==> config.mk <==
export PLATFORM = asap7
export DESIGN_NAME = lc3b_wb_buffer_flat
export DESIGN_NICKNAME = d
export VERILOG_FILES = /design/src/rtl/lc3b_wb_buffer_pkg.sv /design/src/rtl/lc3b_wb_buffer_if.sv /design/src/rtl/lc3b_wb_cam.sv /design/src/rtl/lc3b_wb_buffer.sv /design/src/flat_wrapper.sv
export SDC_FILE = /design/constraint.sdc
export NUM_CORES = 1
export LEC_CHECK = 0
export ABC_AREA = 1
export BUFFER_PORTS_ARGS = -buffer_cell BUFx2_ASAP7_75t_R
export CORE_MARGIN = 1.5
export CORE_UTILIZATION = 50
export CORNER = TC
export DETAILED_ROUTE_END_ITERATION = 10
export PLACE_DENSITY = 0.74
export SETUP_SLACK_MARGIN = 10.0
export SLEW_MARGIN = 20
export SYNTH_ARGS = -nofsm -noshare
export SYNTH_HDL_FRONTEND = slang
export SYNTH_SLANG_ARGS = --single-unit
export TNS_END_PERCENT = 10
==> constraint.sdc <==
# times in ps, capacitances in fF
create_clock -name clk -period 445 [get_ports clk]
set_input_delay 22.25 -clock clk [delete_from_list [all_inputs] [get_ports clk]]
set_output_delay 22.25 -clock clk [all_outputs]
set_load 2 [all_outputs]
==> src/rtl/lc3b_wb_buffer_pkg.sv <==
// Shared types and default sizes for the L1->L2 write-back buffer.
package lc3b_wb_buffer_pkg;

  localparam int unsigned LC3B_LINE_W   = 128;
  localparam int unsigned LC3B_ADDR_W   = 12;
  localparam int unsigned LC3B_WB_DEPTH = 4;

  typedef logic [LC3B_ADDR_W-1:0] lc3b_line_addr;

  typedef enum logic {
    WB_IDLE  = 1'b0,
    WB_WRITE = 1'b1
  } lc3b_wb_state;

endpackage

==> src/rtl/lc3b_wb_buffer_if.sv <==
// Eviction, lookup, L2 write and status signals of the write-back buffer.
// slave = the buffer itself; master = the L1/L2 side driving it.
interface lc3b_wb_buffer_if
  import lc3b_wb_buffer_pkg::*;
#(
  parameter int unsigned LINE_W = LC3B_LINE_W,
  parameter int unsigned ADDR_W = LC3B_ADDR_W,
  parameter int unsigned DEPTH  = LC3B_WB_DEPTH
) ();

  localparam int unsigned CW = $clog2(DEPTH + 1);

  logic              evict_valid;
  logic [ADDR_W-1:0] evict_addr;
  logic [LINE_W-1:0] evict_data;
  logic              evict_ready;
  logic [ADDR_W-1:0] lookup_addr;
  logic              lookup_hit;
  logic [LINE_W-1:0] lookup_data;
  logic              l2_write;
  logic [ADDR_W-1:0] l2_addr;
  logic [LINE_W-1:0] l2_wdata;
  logic              l2_resp;
  logic [CW-1:0]     count;
  logic              full;
  logic              empty;

  modport master (
    output evict_valid, evict_addr, evict_data, lookup_addr, l2_resp,
    input  evict_ready, lookup_hit, lookup_data, l2_write, l2_addr, l2_wdata,
           count, full, empty
  );

  modport slave (
    input  evict_valid, evict_addr, evict_data, lookup_addr, l2_resp,
    output evict_ready, lookup_hit, lookup_data, l2_write, l2_addr, l2_wdata,
           count, full, empty
  );

endinterface

==> src/rtl/lc3b_wb_cam.sv <==
// Per-entry address comparators with youngest-match select, shared by the
// lookup port and the coalesce port (which can exclude the in-flight head).
module lc3b_wb_cam
  import lc3b_wb_buffer_pkg::*;
#(
  parameter int unsigned DEPTH  = LC3B_WB_DEPTH,
  parameter int unsigned ADDR_W = LC3B_ADDR_W
) (
  input  logic [DEPTH-1:0]         i_valid,
  input  logic [ADDR_W-1:0]        i_addr [DEPTH],
  input  logic [$clog2(DEPTH)-1:0] i_head,
  input  logic [ADDR_W-1:0]        i_lookup_addr,
  output logic                     o_lookup_hit,
  output logic [$clog2(DEPTH)-1:0] o_lookup_idx,
  input  logic [ADDR_W-1:0]        i_coal_addr,
  input  logic                     i_coal_mask_head,
  output logic                     o_coal_hit,
  output logic [$clog2(DEPTH)-1:0] o_coal_idx
);

  localparam int unsigned PW = $clog2(DEPTH);

  logic [PW-1:0] w_idx;

  // Walk oldest to youngest from the head; a later match overrides an earlier one.
  always_comb begin
    o_lookup_hit = 1'b0;
    o_lookup_idx = '0;
    o_coal_hit   = 1'b0;
    o_coal_idx   = '0;
    w_idx        = i_head;
    for (int k = 0; k < DEPTH; k++) begin
      w_idx = i_head + PW'(k);
      if (i_valid[w_idx] && (i_addr[w_idx] == i_lookup_addr)) begin
        o_lookup_hit = 1'b1;
        o_lookup_idx = w_idx;
      end
      if (i_valid[w_idx] && (i_addr[w_idx] == i_coal_addr) && !(i_coal_mask_head && (k == 0))) begin
        o_coal_hit = 1'b1;
        o_coal_idx = w_idx;
      end
    end
  end

endmodule

==> src/rtl/lc3b_wb_buffer.sv <==
// DEPTH-entry write-back FIFO between L1 and L2 with same-cycle lookup.
// Optional write coalescing into queued lines: define LC3B_WB_COALESCE_EN.
module lc3b_wb_buffer
  import lc3b_wb_buffer_pkg::*;
#(
  parameter int unsigned LINE_W = LC3B_LINE_W,
  parameter int unsigned ADDR_W = LC3B_ADDR_W,
  parameter int unsigned DEPTH  = LC3B_WB_DEPTH
) (
  input logic               clk,
  input logic               rst_n,
  lc3b_wb_buffer_if.slave   bus
);

  localparam int unsigned PW = $clog2(DEPTH);
  localparam int unsigned CW = $clog2(DEPTH + 1);
  localparam logic [CW-1:0] FullCnt = CW'(DEPTH);

  logic [DEPTH-1:0]  r_valid;
  logic [ADDR_W-1:0] r_addr [DEPTH];
  logic [LINE_W-1:0] r_data [DEPTH];
  logic [PW-1:0]     r_head, r_tail;
  logic [CW-1:0]     r_count;
  lc3b_wb_state      r_state;

  lc3b_wb_state      w_state_d;
  logic [CW-1:0]     w_count_d;
  logic              w_full, w_ready, w_push_acc, w_alloc, w_pop, w_coal_match, w_coal_wr;
  logic              w_lookup_hit, w_coal_hit;
  logic [PW-1:0]     w_lookup_idx, w_coal_idx;

  lc3b_wb_cam #(
    .DEPTH  (DEPTH),
    .ADDR_W (ADDR_W)
  ) u_cam (
    .i_valid          (r_valid),
    .i_addr           (r_addr),
    .i_head           (r_head),
    .i_lookup_addr    (bus.lookup_addr),
    .o_lookup_hit     (w_lookup_hit),
    .o_lookup_idx     (w_lookup_idx),
    .i_coal_addr      (bus.evict_addr),
    .i_coal_mask_head (r_state == WB_WRITE),
    .o_coal_hit       (w_coal_hit),
    .o_coal_idx       (w_coal_idx)
  );

`ifdef LC3B_WB_COALESCE_EN
  assign w_coal_match = bus.evict_valid && w_coal_hit;
`else
  logic w_unused_coal;
  assign w_unused_coal = ^{w_coal_hit, w_coal_idx};
  assign w_coal_match  = 1'b0;
`endif

  assign w_full     = (r_count == FullCnt);
  assign w_ready    = !w_full || w_coal_match;
  assign w_push_acc = bus.evict_valid && w_ready;
  assign w_alloc    = w_push_acc && !w_coal_match;
  assign w_coal_wr  = w_push_acc && w_coal_match;
  assign w_pop      = (r_state == WB_WRITE) && bus.l2_resp;

  always_comb begin
    w_count_d = r_count;
    if (w_alloc && !w_pop) begin
      w_count_d = r_count + CW'(1);
    end else if (!w_alloc && w_pop) begin
      w_count_d = r_count - CW'(1);
    end
  end

  always_comb begin
    w_state_d = r_state;
    case (r_state)
      WB_IDLE:  if (r_count != '0) w_state_d = WB_WRITE;
      WB_WRITE: if (w_pop && (w_count_d == '0)) w_state_d = WB_IDLE;
    endcase
  end

  always_ff @(posedge clk or negedge rst_n) begin
    if (!rst_n) begin
      r_valid <= '0;
      r_head  <= '0;
      r_tail  <= '0;
      r_count <= '0;
      r_state <= WB_IDLE;
    end else begin
      r_state <= w_state_d;
      r_count <= w_count_d;
      if (w_alloc) begin
        r_valid[r_tail] <= 1'b1;
        r_tail          <= r_tail + PW'(1);
      end
      if (w_pop) begin
        r_valid[r_head] <= 1'b0;
        r_head          <= r_head + PW'(1);
      end
    end
  end

  // Payload array is qualified by r_valid, so it carries no reset.
  always_ff @(posedge clk) begin
    if (w_alloc) begin
      r_addr[r_tail] <= bus.evict_addr;
      r_data[r_tail] <= bus.evict_data;
    end else if (w_coal_wr) begin
      r_data[w_coal_idx] <= bus.evict_data;
    end
  end

  assign bus.evict_ready = w_ready;
  assign bus.lookup_hit  = w_lookup_hit;
  assign bus.lookup_data = w_lookup_hit ? r_data[w_lookup_idx] : '0;
  assign bus.l2_write    = (r_state == WB_WRITE);
  assign bus.l2_addr     = (r_state == WB_WRITE) ? r_addr[r_head] : '0;
  assign bus.l2_wdata    = (r_state == WB_WRITE) ? r_data[r_head] : '0;
  assign bus.count       = r_count;
  assign bus.full        = w_full;
  assign bus.empty       = (r_count == '0);

endmodule

==> src/flat_wrapper.sv <==
// flat-port wrapper written by rule: the top's interface ports become plain ports
module lc3b_wb_buffer_flat import lc3b_wb_buffer_pkg::*;
#(
  parameter int unsigned LINE_W = LC3B_LINE_W,
  parameter int unsigned ADDR_W = LC3B_ADDR_W,
  parameter int unsigned DEPTH  = LC3B_WB_DEPTH
)
  (clk, rst_n, bus_evict_valid, bus_evict_addr, bus_evict_data, bus_lookup_addr, bus_l2_resp, bus_evict_ready, bus_lookup_hit, bus_lookup_data, bus_l2_write, bus_l2_addr, bus_l2_wdata, bus_count, bus_full, bus_empty);
  lc3b_wb_buffer_if #(.LINE_W(LINE_W), .ADDR_W(ADDR_W), .DEPTH(DEPTH)) bus_i ();
  input logic clk;
  input logic rst_n;
  input wire logic [$bits(bus_i.evict_valid)-1:0] bus_evict_valid;
  input wire logic [$bits(bus_i.evict_addr)-1:0] bus_evict_addr;
  input wire logic [$bits(bus_i.evict_data)-1:0] bus_evict_data;
  input wire logic [$bits(bus_i.lookup_addr)-1:0] bus_lookup_addr;
  input wire logic [$bits(bus_i.l2_resp)-1:0] bus_l2_resp;
  output wire logic [$bits(bus_i.evict_ready)-1:0] bus_evict_ready;
  output wire logic [$bits(bus_i.lookup_hit)-1:0] bus_lookup_hit;
  output wire logic [$bits(bus_i.lookup_data)-1:0] bus_lookup_data;
  output wire logic [$bits(bus_i.l2_write)-1:0] bus_l2_write;
  output wire logic [$bits(bus_i.l2_addr)-1:0] bus_l2_addr;
  output wire logic [$bits(bus_i.l2_wdata)-1:0] bus_l2_wdata;
  output wire logic [$bits(bus_i.count)-1:0] bus_count;
  output wire logic [$bits(bus_i.full)-1:0] bus_full;
  output wire logic [$bits(bus_i.empty)-1:0] bus_empty;
  assign bus_i.evict_valid = bus_evict_valid;
  assign bus_i.evict_addr = bus_evict_addr;
  assign bus_i.evict_data = bus_evict_data;
  assign bus_i.lookup_addr = bus_lookup_addr;
  assign bus_i.l2_resp = bus_l2_resp;
  assign bus_evict_ready = bus_i.evict_ready;
  assign bus_lookup_hit = bus_i.lookup_hit;
  assign bus_lookup_data = bus_i.lookup_data;
  assign bus_l2_write = bus_i.l2_write;
  assign bus_l2_addr = bus_i.l2_addr;
  assign bus_l2_wdata = bus_i.l2_wdata;
  assign bus_count = bus_i.count;
  assign bus_full = bus_i.full;
  assign bus_empty = bus_i.empty;
  lc3b_wb_buffer #(.LINE_W(LINE_W), .ADDR_W(ADDR_W), .DEPTH(DEPTH)) u_core (.clk(clk), .rst_n(rst_n), .bus(bus_i));
endmodule
==> qor.yml, run 1 <==
finish:
  register_area_um2: 168
  utilization_pct: 64.2
  final_common_cell: "BUFx2"
  multiInputGateArea_um2: 331
  fillerInstances: 4873
  nets: 5913
  final_cell_mix: "BUFx2, NOR2x1, AO21x1"
  fin_area_um2: 691
  drive_gt1_share_pct: 33.0
  syn2layout_area_growth_pct: 27.2
  n_antenna_cell: 0
critical_path:
  crit_arrival_ps: 645
  crit_path_frequent_cell: "NOR2x1"
  crit_required_ps: 423
  critPathLaunchType: "flop"
  crit_fanout: 30
  path_delay_family: "buffers and inverters"
  slowest_stage: "DFFASRHQNx1"
  slowest_delay_ps: 66
  path_cells: "BUFx3, XNOR2x2, BUFx12f, BUFx6f, NAND2x1, AOI21x1, NOR2x1, NAND3x1, NOR2x1, NAND2x2, BUFx6f, OA21x2, AOI21x1, BUFx3, BUFx10, BUFx24, NOR3x1, NOR2x1, BUFx2"
  path_class: "flop to output pin"
  critPathBufInv: 8
  worst_setup_path_end_kind: "output pin"
place:
  port_buffers: 431
  place.gp.congestion: 0.574
  detailed_place.area_um2: 597
  hpwl_mm: 10.2
  pre_cts_ws_ps: -116
power:
  powerDensity_nw_per_um2: 18200
  p_leak_nw: 655
  p_int_mw: 7.29
  switching_power_mw: 5.27
  clkPwrFrac_pct: 10.3
  p_sw_share_pct: 42.0
  seqPwrFrac_pct: 30.9
  comb_power_share_pct: 58.8
  vdd.ir_drop.worst_mv: 6.55
  power.total_mw: 12.6
routing:
  drt_iter0_drc: 913
  m3_length_mm: 7.69
  via_per_inst: 7.71
  drc: 0
  ant_nets: 0
  dr_wl_m4_mm: 2.22
  wl_per_cell_um: 2.60
  first_pass_iters: 4
  wl_mm: 15.8
  num_vias: 46900
  wl_m2_mm: 5.40
cts:
  clk_pin_slew_ps: 17
  worstSkewPairLatency_ps: 97
  root_buffer: "BUFx8"
  clk_path_buf_depth: 3
  tritoncts: "built"
  h-tree-depth: 2
  clock-sinks: 572
  cts_made_buffers: 35
logic_synthesis:
  synth_area_per_cell_um2: 0.120
  yosysSeqAreaShare_pct: 30.9
  yosys_warnings: 1
  synthSimpleGateAreaFrac_pct: 25.8
  synthCells: 4519
  yosysTopAreaCell: "DFFHQNx1"
  synth_top_area_share_pct: 30.1
  yosys-top-cells-area: "DFFHQNx1, NOR2x1, AO21x1"
  synth_comb_area_leader: "compound AO/OA/AOI/OAI gates"
  synth-seq-cells: 572
  syn_area_um2: 543
  yosys.cell_types.count: 35
  yosys.area_share.adder_pct: 0
  synth-xor-area-share_pct: 0.505
  synth_compound_area_share_pct: 33.9
sta:
  hold_viol: 0
  worstMarginPinSlew_ps: 250
  min_period_ps: 668
  fin_crit_sh_pct: 150
  rsz0062_at_grt: "true"
  slew_headroom_pct: 22.0
  finalMaxSlewViolations: 0
  timing.fmax_mhz: 1500
  whs_ps: 7.00
  setup_ws_ps: -223
  skew_ps: 9.18
  setup_viol: 257
floorplanning:
  boundaryPins: 432
  fp-row-count: 121
  start_util_pct: 50.5
  core_um2: 1080
  die_w_um: 36.0
  fp.dieH_um: 36.0
  dieArea_um2: 1290
global_route:
  grt_pass1_wl_mm: 23.5
  grt.overflow.total: 0
  grt_max_degree: 103
  gr-usage-all-layers_pct: 14.0
  grt_pass1_vias: 42100
run_status:
  status: "finished with violations"
  violations: "negative setup slack"
min_path:
  hp-class: "primary input to flop"
run:
  maxCapViolCount: 0
-- layer usage --
| layer | up-vias | share of wire [%] | GRT usage [%] |
|---|---|---|---|
| M1 | 17600 | - | - |
| M2 | 25200 | 34 | 32.5 |
| M3 | 3698 | 49 | 29.0 |
| M4 | 457 | 14 | 3.62 |
| M5 | 4 | 3.2 | 2.71 |
| M6 | 0 | 0.038 | 0 |
| M7 | - | 0 | 0 |
-- synth_stat cells --
cell type / count
AND2x2: 34
AND3x1: 208
AND4x1: 7
AO21x1: 569
AO22x1: 64
AO32x1: 2
AOI211x1: 1
AOI21x1: 353
AOI22x1: 1
BUFx2: 294
BUFx3: 78
BUFx4: 2
BUFx4f: 16
BUFx5: 2
BUFx6f: 5
DFFASRHQNx1: 12
DFFHQNx1: 560
INVx1: 391
INVx4: 1
NAND2x1: 229
NAND2x2: 4
NAND3x1: 92
NOR2x1: 804
NOR3x1: 73
OA21x2: 139
OA22x2: 4
OAI21x1: 353
OAI22x1: 193
OR2x2: 8
OR3x1: 1
OR4x1: 1
TIEHIx1: 1
XNOR2x2: 1
XOR2x1: 1
XOR2x2: 15
-- flip-flops by register name, summed over array words and instances (netlist names) --
register             flops
u_core.r_valid           4
u_core.bus.count         3
u_core.r_addr           48
u_core.bus.l2_write      1
u_core.r_data          512
u_core.r_tail            2
u_core.r_head            2
-- final cells by class --
class	instances	area share, %
timing repair buffer	1587	21.6
multi-input combinational	3157	47.9
clock inverter	7	0.135
tie	12	0.0759
inverter	392	2.54
sequential	572	24.3
clock buffer	57	2.16
tap	303	1.28
-- power by group through the flow --
stage / clock, mW / sequential [mW] / combinational (mW)
floorplan: 0 / 3.84 / 5.37
finish: 1.29 / 3.88 / 7.39
detailed placement: 0 / 3.91 / 6.75
CTS: 1.29 / 3.87 / 7.24
global route: 1.34 / 3.93 / 7.69
global placement: 0 / 3.91 / 6.69
-- timing repair --
| item | CTS | global route |
|---|---|---|
| pin swaps | 55 | 57 |
| endpoints found under the setup margin | 257 | 257 |
| setup buffers | 17 | 12 |
| hold buffers | 705 | 1 |
| hold endpoints to repair | 582 | 1 |
| gates cloned | 33 | 17 |
| resized for setup | 213 | 89 |
-- worst paths after layout --
check	from	to	slack, ps	cells after the start
max in group asynchronous	rst_n	u_core.r_tail[0]	398	7
hold / removal	bus_evict_data[56]	u_core.r_data[2][56]	7	5
hold reg to reg	u_core.r_data[1][23]	u_core.r_data[1][23]	72	2
setup reg to reg	u_core.bus.count[0]	u_core.r_data[3][46]	35	8
setup / recovery	u_core.r_head[0]	bus_lookup_data[43]	-223	19
min in group asynchronous	rst_n	u_core.bus.count[1]	21	7
-- worst register-to-register path, stage delays in order, from the launching register on --
cell         delay [ps]
DFFASRHQNx1          85
AND3x1               33
INVx1                27
AND4x1               48
BUFx6f               31
BUFx10               43
NOR2x1               88
AO21x1               28
BUFx2                20
-- kinds of logic (layout without fill, tap and decap cells) --
kind of cell    Yosys count  in the layout
buf+inv                 789           2043
xor+xnor                 17             17
other cells               1             12
flops                   572            572
compound gates         1679           1679
simple gates           1461           1461
-- through the flow --
| stage | instances | setup TNS [ps] |
|---|---|---|
| 2_1_floorplan | 4530 | -1090 |
| 3_3_place_gp | 5237 | -12513 |
| 3_5_place_dp | 5237 | -13176 |
| 4_1_cts | 6056 | -27489 |
| 5_1_grt | 6087 | -33408 |
| 6_report | 6087 | -28213 |
No activity file was read; power rests on OpenSTA's default activity.
==> run 2, diff against run 1 <==
- SKIP_LAST_GASP: unset -> 1
==> run 2 against run 1 <==
The flow still finishes with violations (negative setup slack). Largest cell class unchanged. Critical path type unchanged. Worst setup slack improved by 6.4 ps. Critical endpoint unchanged. Fmax increased by 0.97%. Die area unchanged. Sequential power about the same. Clock skew increased by 0.19 ps.
==> qor.yml, run 2 (synthesis gave the netlist of run 1 again) <==
finish:
  regMostFlops: "u_core.r_data"
  reg_top3: "u_core.r_data: 512 flops, u_core.r_addr: 48 flops, u_core.r_valid: 4 flops"
  utilization_pct: 64.1
  syn2layout_area_growth_pct: 27.1
  nets: 5926
  n_antenna_cell: 0
  largest_register_ffs: 512
  final_cell_mix: "BUFx2, NOR2x1, AO21x1"
  drive_gt1_share_pct: 33.1
  finalNonFillerCells: 6100
  final_common_cell: "BUFx2"
run_status:
  status: "finished with violations"
  violations: "negative setup slack"
critical_path:
  crit_arrival_ps: 639
  crit_path_frequent_cell: "NOR2x1"
  slowest_delay_ps: 66
  crit_fanout: 33
  slowest_stage: "DFFASRHQNx1"
  critPathLaunch: "u_core.r_head[0]"
  path_cells: "BUFx3, BUFx16f, AND2x4, NOR2x2, NAND2x1, AOI21x1, NOR2x1, NAND3x1, NOR2x1, NAND2x2, BUFx6f, OA21x2, AOI21x1, BUFx3, BUFx10, BUFx24, NOR3x1, NOR2x1, BUFx2"
  path_class: "flop to output pin"
  critPathLaunchType: "flop"
  worst_setup_path_end_kind: "output pin"
  crit_required_ps: 423
  worst-r2r-setup-slack_ps: 31
  reg2reg_from: "u_core.bus.count[0]"
floorplanning:
  fp-row-count: 121
  start_util_pct: 50.5
  boundaryPins: 432
  fp.dieH_um: 36.0
  die_w_um: 36.0
  dieArea_um2: 1290
  core_um2: 1080
cts:
  root_buffer: "BUFx8"
  cts_made_buffers: 35
  tritoncts: "built"
  clk_path_buf_depth: 3
  h-tree-depth: 2
  clk_pin_slew_ps: 17
  clock-sinks: 572
  worstSkewPairLatency_ps: 97
power:
  p_leak_nw: 652
  powerDensity_nw_per_um2: 18200
  power.total_mw: 12.6
  vdd.ir_drop.worst_mv: 6.87
global_route:
  grt_max_degree: 103
  grt_pass1_vias: 42100
  gr-usage-all-layers_pct: 14.0
  grt_pass1_wl_mm: 23.5
  grt.overflow.total: 0
place:
  pre_cts_ws_ps: -116
  dp_cells: 5237
  hpwl_mm: 10.2
  port_buffers: 431
  place.gp.congestion: 0.574
min_path:
  min-delay-start: "bus_evict_data[56]"
  hp-class: "primary input to flop"
sta:
  finalMaxSlewViolations: 0
  min_period_ps: 661
  setup_ws_ps: -216
  fin_crit_sh_pct: 149
  setup_viol: 257
  worstMarginPinSlew_ps: 211
  slew_headroom_pct: 34.1
  skew_ps: 9.37
  timing.fmax_mhz: 1510
  rsz0062_at_grt: "true"
  hold_viol: 0
routing:
  wl_mm: 15.9
  ant_nets: 0
  drc: 0
  num_vias: 46900
  drt_iter0_drc: 864
  first_pass_iters: 4
  via_per_inst: 7.69
  wl_per_cell_um: 2.60
run:
  maxCapViolCount: 0
[run 2: changes by cell type in the layout (fill, tap and decap cells not counted), moves of 3 or more]
cell,before,now
BUFx2,1064,1119
BUFx3,306,267
BUFx6f,118,115
BUFx12f,58,55
BUFx4f,10,15
AND3x4,8,5
AND3x1,198,201
[run 2: critical path, delay by kind of cell (launching register included)]
family	cells	cell delay, ps
AO/OA/AOI/OAI	3	55
buffers and inverters	7	182
flip-flops	1	66
AND/OR/NAND/NOR	9	183
[run 2: per-stage QoR]
stage	setup TNS (ps)	hold WS, ps	area (um^2)
floorplan	-1090	1.09	549
global placement	-12513	28.4	597
detailed placement	-13176	28.9	597
CTS	-28972	0.177	679
global route	-34753	0.311	690
finish	-29578	5.88	690
[run 2: final timing paths]
check                                       end  depth (start not counted)
min reg2reg                u_core.r_data[1][23]                          2
max reg2reg                u_core.r_data[3][46]                          8
max in group asynchronous     u_core.r_valid[3]                          7
min                        u_core.r_data[2][56]                          5
min in group asynchronous   u_core.bus.count[1]                          7
max                         bus_lookup_data[43]                         19
[run 2: final cells by class]
cell class,instances,area [um^2]
Sequential cell,572,168
Tie cell,12,0.525
Clock inverter,7,0.933
Multi-Input combinational cell,3157,331
Inverter,392,17.5
Tap cell,303,8.84
Clock buffer,57,14.9
Fill cell,4894,386
Timing Repair Buffer,1600,149
[run 2: per-layer routing]
metal | vias up | track usage (%) | routed length [um]
M7 | - | 0 | 0
M6 | 0 | 0 | 6
M5 | 4 | 2.62 | 471
M4 | 433 | 3.50 | 2180
M3 | 3593 | 29.0 | 7780
M2 | 25300 | 32.6 | 5420
M1 | 17600 | - | -
[run 2: power breakdown]
| group | internal (mW) | total (mW) | switching, mW |
|---|---|---|---|
| Combinational | 3.59 | 7.39 | 3.80 |
| Clock | 0.714 | 1.29 | 0.579 |
| Sequential | 2.98 | 3.88 | 0.896 |
| Total | 7.29 | 12.6 | 5.28 |
[run 2: timing repair]
| action | in CTS | in global routing |
|---|---|---|
| setup buffers | 17 | 20 |
| gates resized for setup | 127 | 101 |
| gates cloned | 33 | 22 |
| endpoints found under the setup margin | 257 | 257 |
| pin swaps | 28 | 41 |
| endpoints found under the hold margin | 582 | 1 |
| hold buffers | 705 | 1 |
==> run 3, diff against run 2 <==
- PLACE_DENSITY: 0.74 -> 0.71
- clock period: 445 -> 660 ps (I/O delays scaled with it)
==> run 3 against run 2 <==
The run still ends with negative setup slack unresolved. Worst hold slack better by 2.7 ps. Clock skew down 0.63 ps. Routed wire length down 1.5%. Combinational power down 35%. Largest cell class unchanged.
==> qor.yml, run 3 (synthesis gave the netlist of run 1 again) <==
run_status:
  status: "finished with violations"
  violations: "negative setup slack"
critical_path:
  slowest_stage: "DFFASRHQNx1"
  path_cells: "BUFx3, BUFx24, NAND2x1, AO21x1, AOI21x1, NOR2x1, NAND2x1, NOR2x1, NAND2x1, NOR2x1, BUFx3, NOR2x1, NAND2x2, BUFx12, OAI21x1, NOR2x1, BUFx2"
  crit_required_ps: 627
  slowest_delay_ps: 61
  reg2reg_from: "u_core.bus.count[0]"
  path_class: "flop to output pin"
  crit_arrival_ps: 679
  crit_fanout: 34
  worst_setup_path_end_kind: "output pin"
  critPathLaunch: "u_core.r_head[0]"
  crit_path_frequent_cell: "NOR2x1"
  critPathLaunchType: "flop"
finish:
  regMostFlops: "u_core.r_data"
  largest_register_ffs: 512
  syn2layout_area_growth_pct: 21.3
  utilization_pct: 61.2
  final_common_cell: "BUFx2"
  nets: 5621
  drive_gt1_share_pct: 29.2
  n_antenna_cell: 0
  final_cell_mix: "BUFx2, NOR2x1, AO21x1"
  reg_top3: "u_core.r_data: 512 flops, u_core.r_addr: 48 flops, u_core.r_valid: 4 flops"
sta:
  finalMaxSlewViolations: 0
  setup_viol: 128
  slew_headroom_pct: 28.7
  fin_crit_sh_pct: 108
  hold_viol: 0
  rsz0062_at_grt: "true"
  timing.fmax_mhz: 1410
  setup_ws_ps: -51.6
  worstMarginPinSlew_ps: 228
  skew_ps: 8.74
  min_period_ps: 712
routing:
  dr_wl_m4_mm: 1.97
  wl_mm: 15.6
  wl_m2_mm: 5.55
  drt_iter0_drc: 845
  ant_nets: 0
  drc: 0
  wl_per_cell_um: 2.70
  m3_length_mm: 7.67
  via_per_inst: 7.77
  num_vias: 45000
  first_pass_iters: 4
global_route:
  gr-usage-all-layers_pct: 13.8
  grt_pass1_wl_mm: 23.0
  grt.overflow.total: 0
  grt_max_degree: 74
  grt_pass1_vias: 40400
cts:
  clock-sinks: 572
  clk_pin_slew_ps: 19
  clk_path_buf_depth: 3
  cts_made_buffers: 35
  tritoncts: "built"
  h-tree-depth: 2
  worstSkewPairLatency_ps: 98
  root_buffer: "BUFx8"
min_path:
  min-delay-start: "bus_evict_data[82]"
  hp-class: "primary input to flop"
power:
  p_leak_nw: 595
  vdd.ir_drop.worst_mv: 4.48
  powerDensity_nw_per_um2: 12600
floorplanning:
  fp-row-count: 121
  boundaryPins: 432
  die_w_um: 36.0
  dieArea_um2: 1290
  fp.dieH_um: 36.0
  start_util_pct: 50.5
  core_um2: 1080
run:
  maxCapViolCount: 0
place:
  hpwl_mm: 9.86
  pre_cts_ws_ps: 36.2
  place.gp.congestion: 0.570
  port_buffers: 431
[run 3: worst max-delay path: cells and delay by family, from the launching register on]
family	cells	cell delay, ps
buffers and inverters	5	148
flip-flops	1	61
AO/OA/AOI/OAI	3	89
AND/OR/NAND/NOR	9	192
[run 3: repair_timing]
item                                    in CTS  in global routing
resized for setup                          134                107
cloned                                      34                 17
setup buffers                               51                 48
hold buffers                               568                  0
endpoints found under the setup margin     129                129
pin swaps                                   20                 61
endpoints found under the hold margin      576                  0
[run 3: power breakdown]
| part | internal [mW] | switching (mW) | total (mW) |
|---|---|---|---|
| registers | 2.01 | 0.616 | 2.63 |
| logic | 2.29 | 2.51 | 4.80 |
| clock network | 0.488 | 0.394 | 0.882 |
[run 3: final timing paths]
| check | slack (ps) | end | depth (start not counted) |
|---|---|---|---|
| max | -52 | bus_lookup_data[67] | 17 |
| min | 9 | u_core.r_data[3][82] | 5 |
| max reg2reg | 180 | u_core.r_data[2][107] | 7 |
| min reg2reg | 72 | u_core.r_data[1][67] | 2 |
| max in group asynchronous | 616 | u_core.r_valid[0] | 6 |
| min in group asynchronous | 18 | u_core.bus.l2_write | 6 |
[run 3: metrics by stage]
stage	hold slack (ps)	setup TNS (ps)	cells	power (mW)	instance area, um^2
global route	0.684	-6418	5792	8.58	659
floorplan	11.8	0	4530	6.18	544
global placement	38.8	0	5011	6.87	571
finish	8.61	-4861	5792	8.31	659
detailed placement	39.4	0	5011	6.90	571
CTS	0.814	-1578	5725	8.15	645
[run 3: area by class of cell]
class                      count  area, um^2
clock buffer                  55        15.0
clock inverter                 6        1.40
fill                        5450         417
inverter                     392        17.6
multi-input combinational   3157         330
sequential                   572         168
tap                          303        8.84
tie                           12       0.525
timing repair buffer        1294         118
timing repair inverter         1       0.117
[run 3: metal layers]
layer | up-vias | GRT usage [%]
M7 | - | 0
M2 | 24400 | 32.3
M5 | 2 | 2.52
M4 | 372 | 3.50
M3 | 3205 | 28.6
M1 | 17000 | -
M6 | 0 | 0
